===== src/rtl/fifo_uart_tx.sv =====
`default_nettype none
// ============================================================================
// Module   : fifo_uart_tx
// Brief    : Drains a first-word-fall-through FIFO one word at a time and
//            serialises each word as start / LSB-first data / [parity] / stop.
// Revision : 1.0 - initial release
// ============================================================================
module fifo_uart_tx #(
    parameter int WIDTH        = 8,
    parameter int CLKS_PER_BIT = 4,
    parameter int PARITY_EN    = 0,
    parameter int PARITY_ODD   = 0
) (
    input  logic             clk,
    input  logic             res_n,
    input  logic             empty,
    input  logic [WIDTH-1:0] rdata,
    output logic             shift_out,
    output logic             tx,
    output logic             busy,
    output logic             frame_done
);

    localparam int BW = (CLKS_PER_BIT > 1) ? $clog2(CLKS_PER_BIT) : 1;
    localparam int IW = (WIDTH > 1) ? $clog2(WIDTH) : 1;

    localparam logic [BW-1:0] C_BAUD_LAST = BW'(CLKS_PER_BIT - 1);
    localparam logic [IW-1:0] C_BIT_LAST  = IW'(WIDTH - 1);
    localparam logic          C_PAR_INIT  = (PARITY_ODD != 0);
    localparam logic          C_PAR_EN    = (PARITY_EN != 0);

    typedef enum logic [2:0] {
        S_IDLE   = 3'd0,
        S_START  = 3'd1,
        S_DATA   = 3'd2,
        S_PARITY = 3'd3,
        S_STOP   = 3'd4
    } state_t;

    state_t            state_q, state_d;
    logic [BW-1:0]     baud_q, baud_d;
    logic [IW-1:0]     bit_q, bit_d;
    logic [WIDTH-1:0]  sreg_q, sreg_d;
    logic              par_q, par_d;
    logic              tx_q, tx_d;

    logic              w_baud_last;
    logic [WIDTH-1:0]  w_sreg_shr;

    assign w_baud_last = (baud_q == C_BAUD_LAST);
    assign w_sreg_shr  = sreg_q >> 1;

    // The pop is only offered from IDLE, so empty is ignored mid-frame.
    assign shift_out  = res_n & (state_q == S_IDLE) & ~empty;
    assign tx         = tx_q;
    assign busy       = (state_q != S_IDLE);
    assign frame_done = (state_q == S_STOP) & w_baud_last;

    always_comb begin
        state_d = state_q;
        baud_d  = w_baud_last ? '0 : baud_q + 1'b1;
        bit_d   = bit_q;
        sreg_d  = sreg_q;
        par_d   = par_q;
        tx_d    = tx_q;

        case (state_q)
            S_IDLE: begin
                baud_d = '0;
                tx_d   = 1'b1;
                if (shift_out) begin
                    sreg_d  = rdata;
                    par_d   = (^rdata) ^ C_PAR_INIT;
                    bit_d   = '0;
                    tx_d    = 1'b0;
                    state_d = S_START;
                end
            end
            S_START: begin
                if (w_baud_last) begin
                    tx_d    = sreg_q[0];
                    state_d = S_DATA;
                end
            end
            S_DATA: begin
                if (w_baud_last) begin
                    // The bit index stops at the last bit instead of wrapping.
                    if (bit_q == C_BIT_LAST) begin
                        if (C_PAR_EN) begin
                            tx_d    = par_q;
                            state_d = S_PARITY;
                        end else begin
                            tx_d    = 1'b1;
                            state_d = S_STOP;
                        end
                    end else begin
                        sreg_d = w_sreg_shr;
                        bit_d  = bit_q + 1'b1;
                        tx_d   = w_sreg_shr[0];
                    end
                end
            end
            S_PARITY: begin
                if (w_baud_last) begin
                    tx_d    = 1'b1;
                    state_d = S_STOP;
                end
            end
            S_STOP: begin
                if (w_baud_last) begin
                    tx_d    = 1'b1;
                    state_d = S_IDLE;
                end
            end
            default: begin
                tx_d    = 1'b1;
                state_d = S_IDLE;
            end
        endcase
    end

    always_ff @(posedge clk) begin
        if (!res_n) begin
            state_q <= S_IDLE;
            baud_q  <= '0;
            bit_q   <= '0;
            sreg_q  <= '0;
            par_q   <= 1'b0;
            tx_q    <= 1'b1;
        end else begin
            state_q <= state_d;
            baud_q  <= baud_d;
            bit_q   <= bit_d;
            sreg_q  <= sreg_d;
            par_q   <= par_d;
            tx_q    <= tx_d;
        end
    end

endmodule
`default_nettype wire

===== config.mk =====
export PLATFORM = asap7
export DESIGN_NAME = fifo_uart_tx
export DESIGN_NICKNAME = d
export VERILOG_FILES = /design/src/rtl/fifo_uart_tx.sv
export SDC_FILE = /design/constraint.sdc
export NUM_CORES = 1
export LEC_CHECK = 0
export BUFFER_PORTS_ARGS = -buffer_cell BUFx2_ASAP7_75t_R
export CAP_MARGIN = 20
export CORE_ASPECT_RATIO = 1.2
export CORE_MARGIN = 1.5
export CORE_UTILIZATION = 52
export CORNER = WC
export DETAILED_ROUTE_END_ITERATION = 7
export PLACE_DENSITY = 0.88
export RECOVER_POWER = 25
export SETUP_SLACK_MARGIN = 50.0
export SYNTH_ARGS = -nofsm -noshare
export SYNTH_HDL_FRONTEND = slang
export SYNTH_SLANG_ARGS = --single-unit

===== constraint.sdc =====
# times in ps, capacitances in fF
create_clock -name clk -period 310 [get_ports clk]
set_input_delay 62 -clock clk [delete_from_list [all_inputs] [get_ports clk]]
set_output_delay 62 -clock clk [all_outputs]
set_load 5 [all_outputs]

Word-level counts from Yosys, hierarchy flattened
Index checks and enable logic that the tools add are counted.

Flip-flop bits (word level): 17. Bits of input ports: 11.

Muxes and demuxes: 21. Bitwise gates (word level): 5. Equal/unequal tests: 14. Add/sub/neg operators: 2. Reductions and logical operators: 8.

Operators by type and width (number): two-way mux 3 bit (9); two-way mux 8 bit (3); one-hot mux 8 bit (2 select lines) (1); one-hot mux 3 bit (5 select lines) (1); != test 2 bit, second input constant (7); == test 3 x 2 -> 1 bit, second input constant (2); == test 3 bit, second input constant (2); one-hot mux 3 bit (2 select lines) (1); AND reduction 6 bit (1); two-way mux 1 bit (5); one-hot mux 1 bit (4 select lines) (1); AND reduction 4 bit (1); adder 3 x 1 -> 3 bit, second input constant (1); bitwise AND 1 bit (3); == test 3 x 1 -> 1 bit, second input constant (1); zero test 3 bit (1); AND reduction 3 bit (1); nonzero test 3 bit (1); OR reduction 3 bit (1); adder 2 x 1 -> 2 bit, second input constant (1); == test 2 bit, second input constant (1); != test 2 x 1 -> 1 bit, second input constant (1); inverter 1 bit (2); nonzero test 2 bit (1); OR reduction 2 bit (1).

Depth between registers and ports, before layout
Gate-level depths: netlist of run 1.

Depth in word-level cells: 5. Depth in mapped cells: 6. Gate-level depth less buffers: 4.

Worst setup path after synthesis of run 1
No wires, ideal clock.

Path type: register to register. From: register state_q[2]. To: register bit_q[0]. Setup time: 28.3 ps. Stages on the path, launching flop included: 7. Arrival: 315.2 ps. Slack: -33.5 ps. Path through: DFFHQNx1 -> BUFx12f -> NAND3x2 -> AO21x1 -> BUFx6f -> AND4x1 -> OA21x2.

Word-level cells in the longest chain between the ends: 5. Elaborated cells on any way between the ends: 10.

RTL lines: start, declared (line 40) `state_t state_q, state_d;`; start signal, assigned (line 131) `state_q <= state_d;`; zero test 3 bit (line 54, 67); bitwise AND 1 bit (2 in series) (line 54) `assign shift_out = res_n & (state_q == S_IDLE) & ~empty;`; != test 2 bit (no line); AND reduction 4 bit (no line); end signal, assigned (line 133) `bit_q <= bit_d;`; end, declared (line 42) `logic [IW-1:0] bit_q, bit_d;`.

Several ways; a longest one is shown, not always the timed one. A chain may end at the register's enable or synchronous reset.

Final worst setup path of run 1
From: register state_q[0]. To: output port shift_out.

Word-level cells in the longest chain between the ends: 3.

RTL lines: zero test 3 bit (line 54); bitwise AND 1 bit (2 in series) (line 54); end, declared (line 18) `output logic shift_out,`.

Every way passes these cells.

==> flow_summary.ini, run 1 <==
[outcome]
outcome = finished with violations
violations = setup timing

[global_routing]
grt_use_total_pct = 6.10
grt_max_degree = 16
m2_usage_pct = 12.2
grt_pass1_wl_um = 588
grt_overflow_total = 0
globalRoutem3Util_pct = 13.9
gr-usage-m4_pct = 1.66
grt_pass1_vias = 1267
grt-busiest-layer = M3

[clock_network]
clock_path_buffers = 2
clock_latency_ps = 67
cts.root.buffer_cell = BUFx2
cts_tree = built
cts_sinks = 17
path_clk_slew_ps = 48
htreeDepth = 1
cts_hold_buf = 0
cts_buffers = 3

[timing]
drv_slew = 0
fin_setup_tns_ps = -717
period_share_pct = 119
tightest_slew_ps = 62.8
fin_worst_skew_ps = 5.20
relSlewSlack_pct = 80.4
max_clock_freq_mhz = 2710
finalSetupViolCount = 17
post-route-min-period_ps = 369
fin_ws_ps = -59.3
hold_violations = 0
rsz0062_at_grt = yes
holdWs_ps = 33.9

[critical_path]
cp.depth = 4
crit_buf_inv = 2
critPathSlowestCell = DFFHQNx1
worstPathCellList = BUFx3 -> AND2x4 -> AND4x2 -> BUFx6f
slowest_delay_ps = 90
critical-path-top-delay-family = flip-flops
ff2ff_setup_slack_ps = -55
critical_path.startpoint_type = register
r2r.worst_path.cells = 8
critical_path_required_ps = 248
crit_type = register to output port
worstPathArrival_ps = 307
endpoint_kind = output port
cp_max_fo = 3

[power_and_ir_drop]
ir_drop_mv = 3.36
leakagePower_nw = 322
powerDensity_nw_per_um2 = 5250

[place]
place_area_um2 = 19.4
portBuffers = 14
hpwlAfterDp_um = 243
place.gp.congestion = 0.526
place_ws_ps = -30.3

[logic_synthesis]
async_reset_ff_share_pct = 0
synth_area_leaders = DFFHQNx1 32%, AOI211x1 8.9%, AND5x1 5.2%, OAI21x1 5.2%, OR3x1 5.0%
ys.flop_type = DFFHQNx1
yosysTopAreaCell = DFFHQNx1
syn_inst = 113
syn-num-nets = 124
syn_area_um2 = 15.7
synth-seq-cells = 17
yosysSeqAreaShare_pct = 31.5
synth_area_per_cell_um2 = 0.139
ys_types = 32
yosys_warnings = 1
yosysTopAreaCellShare_pct = 31.5

[floorplan]
die-area_um2 = 72.4
start_util_pct = 55.8
fp.dieH_um = 9.03
coreArea_um2 = 28.2
die_w_um = 8.02
fp-row-count = 21
pin_count = 15

[layout]
area_delta_synth_final_pct = 41.5
final_area_um2 = 22.3
nets = 176
antennaDiodeCount = 0
multi_input_area_um2 = 9.45
nFillCells = 122
seq_area_um2 = 4.96
final_util_pct = 79.0
drive_above_1_share_pct = 54.9

[routing]
postRouteAntennaNets = 0
post_drt_wl_per_cell_um = 1.84
drc_errors = 0
drtIter0Drc = 15
vias_per_cell = 6.51
drt-pass1-iter-count = 3
num_vias = 1342
totalWireLength_um = 379

[min_path]
hold_path_depth = 2
hold_class = input pin to register

[flow_run]
maxCapViolCount = 0
[report_power, final]
group | switching, mW | total, mW | internal [mW]
clock network | 0.0163 | 0.0265 | 0.0102
logic | 0.0151 | 0.0331 | 0.0177
registers | 0.00215 | 0.0573 | 0.0551
[layout by cell type (no fill, tap or decap), drive strengths merged]
| cell | count |
|---|---|
| OR5 | 2 |
| AO211 | 1 |
| BUF | 63 |
| AOI21 | 4 |
| OAI21 | 7 |
| AO32 | 1 |
| INV | 8 |
| NAND2 | 3 |
| DFFHQN | 17 |
| OA21 | 4 |
| OA31 | 1 |
| AND2 | 3 |
| OR2 | 1 |
| OAI22 | 1 |
| XOR2 | 1 |
| NOR2 | 2 |
| AND3 | 7 |
| AND4 | 7 |
| AO21 | 4 |
| NAND3 | 1 |
| OR3 | 9 |
| AO31 | 1 |
| AND5 | 7 |
| XNOR2 | 1 |
| AOI211 | 8 |
[worst register-to-register path, stage delays in order (launching register included)]
cell	delay, ps
DFFHQNx1	91
BUFx3	38
BUFx3	28
BUFx6f	28
NAND2x2	32
BUFx6f	39
OR3x1	26
AND5x1	62
AOI211x1	19
[synthesized netlist by cell type (2+ instances only)]
library cell and count:
OAI21x1 7, AO21x1 3, AND4x1 3, OR3x1 9
NAND2x1 2, NOR2x1 2, AND3x1 7, DFFHQNx1 17
AOI211x1 8, BUFx2 6, AND5x1 7, BUFx6f 3
AND2x2 3, AND4x2 4, INVx1 8, OR5x1 2
OA21x2 4, AOI21x1 4
[registers in the layout, indices dropped and copies added, names as in the netlist]
signal and cells:
state_q 3, sreg_q 8, baud_q 2, bit_q 3, tx 1
[kinds of logic after synthesis]
| group | count (synthesis) | share of synthesized area, % |
|---|---|---|
| xor gates and xnor gates | 2 | 2.04 |
| buffers and inverters | 20 | 10.8 |
| and+or+nand+nor | 42 | 27.7 |
| DFF | 17 | 31.5 |
| AOI/OAI and AO/OA | 32 | 28.0 |
[worst paths after layout]
path / start / end
min reg2reg: sreg_q[5] / sreg_q[5]
min: res_n / state_q[0]
max reg2reg: state_q[0] / sreg_q[1]
max: state_q[0] / shift_out
[metal layers]
metal	vias to the layer above	wire, um
M1	523	-
M2	740	132
M3	69	208
M4	10	25
M5	0	12
M6	0	0
M7	-	0
[cell type report]
type,instances,area share [%]
clock buffer,4,1.31
inverter,8,1.90
multi-input combinational,76,42.4
sequential,17,22.3
tap,42,5.50
timing repair buffer,59,26.6
[metrics by stage]
stage / total power [mW] / instances
2_1_floorplan: 0.0792 / 113
3_3_place_gp: 0.0846 / 186
3_5_place_dp: 0.0852 / 186
4_1_cts: 0.113 / 201
5_1_grt: 0.119 / 206
6_report: 0.117 / 206
[repair_timing]
item                                    in CTS  in global routing
endpoints found under the setup margin      19                 21
gates resized for setup                     32                 13
pin swaps                                    7                 23
hold endpoints to repair                     0                  0
cloned                                       1                  1
setup buffers                               10                  4
Power figures use the tool's default switching activity.
==> run 2: changes to the inputs <==
- CORE_UTILIZATION: 52 -> 55
- PLACE_DENSITY: 0.88 -> 0.89
- clock period: 310 -> 430 ps (I/O delays scaled with it)
==> flow_summary.ini, run 2 (synthesis results as in run 1) <==
[layout]
area_delta_synth_final_pct = 22.6
drive_above_1_share_pct = 45.4
nets = 153
largest_register_ffs = 8
reg_top3 = sreg_q x8, bit_q x3, state_q x3
antennaDiodeCount = 0
final_cell_mix = 28 x BUFx2, 15 x DFFHQNx1, 8 x OR3x1, 8 x AOI211x1
layout_commonest_cell = BUFx2
regMostFlops = sreg_q

[floorplan]
start_util_pct = 57.1
die-area_um2 = 69.8
fp-row-count = 21
coreArea_um2 = 27.6
die_w_um = 7.88
pin_count = 15
fp.dieH_um = 8.86

[routing]
drt-pass1-iter-count = 2
drc_errors = 0
post_drt_wl_per_cell_um = 1.64
totalWireLength_um = 300
drtIter0Drc = 34
vias_per_cell = 6.51
postRouteAntennaNets = 0
num_vias = 1192

[critical_path]
critPathSlowestCell = DFFHQNx2
endpoint_kind = output port
cp.depth = 3
crit_buf_inv = 2
startpoint = state_q[0]
critical_path.startpoint_type = register
critical_path_required_ps = 344
critical-path-top-delay-family = flip-flops
r2r-start = state_q[0]
r2r.worst_path.cells = 6
slowest_delay_ps = 105
crit_type = register to output port
worstPathCellList = BUFx2 -> NAND3x2 -> BUFx6f
worstPathArrival_ps = 305
cp_max_fo = 6

[timing]
finalSetupViolCount = 0
max_clock_freq_mhz = 2560
drv_slew = 0
hold_violations = 0
fin_ws_ps = 39.4
relSlewSlack_pct = 66.5
fin_worst_skew_ps = 6.32
fin_setup_tns_ps = 0
rsz0062_at_grt = yes
period_share_pct = 90.8
tightest_slew_ps = 107
post-route-min-period_ps = 391

[place]
hpwlAfterDp_um = 199
place.gp.congestion = 0.512
place_ws_ps = 44.3
portBuffers = 14

[clock_network]
cts_buffers = 3
clock_path_buffers = 2
path_clk_slew_ps = 49
clock_latency_ps = 68
cts_tree = built
htreeDepth = 1
cts_sinks = 17
cts.root.buffer_cell = BUFx2

[global_routing]
grt_use_total_pct = 5.20
grt_pass1_vias = 1080
grt_pass1_wl_um = 467
grt_max_degree = 24
grt_overflow_total = 0

[min_path]
hold_class = input pin to register
hp-start = res_n
hold_path_depth = 2

[power_and_ir_drop]
internal_power_mw = 0.0616
power.share.switching_pct = 27.0
ir_drop_mv = 2.31
powerDensity_nw_per_um2 = 4390
p_clk_share_pct = 29.7
p_sw_mw = 0.0228
seqPwrFrac_pct = 48.9
leakagePower_nw = 239
comb_power_share_pct = 21.4

[outcome]
outcome = completed

[flow_run]
maxCapViolCount = 0
-- run 2: timing repair --
item                       CTS  global route
pin swaps                    1             4
hold endpoints to repair     0             0
setup endpoints to repair   12             8
hold buffers                 0             0
gates cloned                 0             2
gates resized for setup      7            10
setup buffers                8             7
-- run 2: per-layer routing --
metal  routed length [um]  track usage [%]  part of all wire, %
M3                    154             10.2                   51
M5                     11             1.92                  3.7
M4                     23             2.01                  7.7
M7                      0                0                    0
M2                    111             11.3                   37
M6                      0                0                    0
-- run 2: worst register-to-register path: stages (launching register included) --
cell and delay [ps]:
DFFHQNx2 96, BUFx2 51, BUFx3 42, NAND2x2 24
BUFx2 36, OR3x2 80, OAI22x1 33
-- run 2: final timing paths --
check              end  slack, ps
min          baud_q[1]         63
max               busy         39
max reg2reg   bit_q[1]         48
min reg2reg   bit_q[2]         85
-- run 2: final cells by class --
class / count / area [um2]
Fill cell: 134 / 8.27
Tap cell: 42 / 1.22
Timing Repair Buffer: 35 / 2.99
Clock buffer: 4 / 0.423
Multi-Input combinational cell: 77 / 9.30
Inverter: 8 / 0.365
Sequential cell: 17 / 4.99
-- run 2: power by group through the flow --
stage          registers, mW  logic, mW  clock network [mW]
5_1_grt               0.0415     0.0188              0.0263
3_5_place_dp          0.0433     0.0151                   0
3_3_place_gp          0.0432     0.0149                   0
2_1_floorplan         0.0426     0.0139                   0
6_report              0.0414     0.0181              0.0251
4_1_cts               0.0414     0.0162              0.0251
-- run 2: metrics by stage --
step | hold WS (ps) | cells | power [mW] | instance area [um2] | utilization, %
after floorplan | 81.4 | 113 | 0.0565 | 15.7 | -
after global placement | 84.8 | 162 | 0.0581 | 17.1 | 62.2
after detailed placement | 84.5 | 162 | 0.0584 | 17.1 | 62.2
after CTS | 60.5 | 174 | 0.0826 | 18.4 | 66.9
after global routing | 60.2 | 183 | 0.0867 | 19.3 | 70.0
final | 63.1 | 183 | 0.0847 | 19.3 | 70.0
==> run 3: changes to the inputs <==
- CORE_MARGIN: 1.5 -> 3
==> flow_summary.ini, run 3 (synthesis results as in run 1) <==
[place]
place.gp.congestion = 0.485
hpwlAfterDp_um = 229
place_ws_ps = 50.6
place_area_um2 = 17.0
portBuffers = 14

[routing]
route.m4.wl_um = 34
drt-pass1-iter-count = 3
vias_per_cell = 6.65
wl_m2_um = 112
wl_m3_um = 143
postRouteAntennaNets = 0
drc_errors = 0
num_vias = 1124
totalWireLength_um = 303
drtIter0Drc = 35
post_drt_wl_per_cell_um = 1.79

[global_routing]
grt_pass1_wl_um = 491
grt_use_total_pct = 2.90
grt_max_degree = 23
grt_pass1_vias = 1026
grt_overflow_total = 0

[floorplan]
start_util_pct = 60.6
pin_count = 15
fp.dieH_um = 11.9
coreArea_um2 = 26.0
fp-row-count = 20
die-area_um2 = 129
die_w_um = 10.9

[layout]
largest_register_ffs = 8
drive_above_1_share_pct = 43.4
regMostFlops = sreg_q
final_util_pct = 71.0
area_delta_synth_final_pct = 17.1
antennaDiodeCount = 0
reg_top3 = sreg_q x8, bit_q x3, state_q x3
nets = 141
layout_commonest_cell = BUFx2
final_cell_mix = 20 x BUFx2, 15 x DFFHQNx1, 8 x OR3x1, 8 x AOI211x1
final_area_um2 = 18.4
nFillCells = 129

[timing]
max_clock_freq_mhz = 2520
fin_ws_ps = 32.9
rsz0062_at_grt = yes
hold_violations = 0
fin_setup_tns_ps = 0
drv_slew = 0
tightest_slew_ps = 87.5
fin_worst_skew_ps = 7.02
finalSetupViolCount = 0
period_share_pct = 92.4
post-route-min-period_ps = 397
relSlewSlack_pct = 72.7

[critical_path]
critical_path.startpoint_type = register
endpoint_kind = output port
critical_path_required_ps = 344
cp_max_fo = 6
worstPathArrival_ps = 311
crit_type = register to output port

[flow_run]
maxCapViolCount = 0

[clock_network]
clock_latency_ps = 68
cts_buffers = 3
cts_tree = built
cts_hold_buf = 0
htreeDepth = 1
cts.root.buffer_cell = BUFx2
path_clk_slew_ps = 49
cts_sinks = 17
clock_path_buffers = 2

[min_path]
hold_class = input pin to register

[power_and_ir_drop]
powerDensity_nw_per_um2 = 4490
fin_total_pwr_mw = 0.0828
leakagePower_nw = 226
ir_drop_mv = 2.38

[outcome]
outcome = completed
## run 3: cell count changes in the layout (fill, tap and decap cells not counted), sizes merged
cell   delta
BUF      -11
NAND2     -1
## run 3: worst paths after layout
| check | end | from | depth (start not counted) | slack (ps) |
|---|---|---|---|---|
| setup / recovery | busy | state_q[0] | 3 | 33 |
| hold / removal | state_q[0] | res_n | 2 | 64 |
| setup reg to reg | sreg_q[1] | state_q[0] | 5 | 54 |
| hold reg to reg | sreg_q[3] | sreg_q[3] | 1 | 85 |
## run 3: per-stage QoR
step,instances,hold WS (ps)
floorplan,113,81.4
global placement,159,84.9
detailed placement,159,84.6
CTS,168,62.7
global route,169,62.7
finish,169,63.9
## run 3: routing by layer
| metal | global-route usage (%) | share of wire [%] | up-vias |
|---|---|---|---|
| M2 | 5.90 | 37 | 596 |
| M7 | 0 | 0 | - |
| M4 | 1.49 | 11 | 11 |
| M3 | 5.60 | 47 | 64 |
| M6 | 0 | 0 | 0 |
| M5 | 1.11 | 4.3 | 0 |
| M1 | - | - | 453 |
## run 3: critical path: stages (launching register included)
cell and delay, ps:
DFFHQNx2 104, BUFx2 56, NAND3x2 42, BUFx6f 38
## run 3: where the power goes
part	internal [mW]	switching (mW)
clock network	0.0132	0.0117
registers	0.0398	0.00151
logic	0.00742	0.00884
## run 3: repair_timing
action,4_1_cts,5_1_grt
setup buffers,5,1
endpoints found under the setup margin,4,13
pin swaps,0,1
resized for setup,19,5
## run 3: area by class of cell
type | count | area (um2) | area share, %
sequential | 17 | 4.99 | 27.1
tap | 40 | 1.17 | 6.33
timing repair buffer | 24 | 2.20 | 11.9
multi-input combinational | 76 | 9.24 | 50.2
clock buffer | 4 | 0.423 | 2.29
inverter | 8 | 0.408 | 2.22
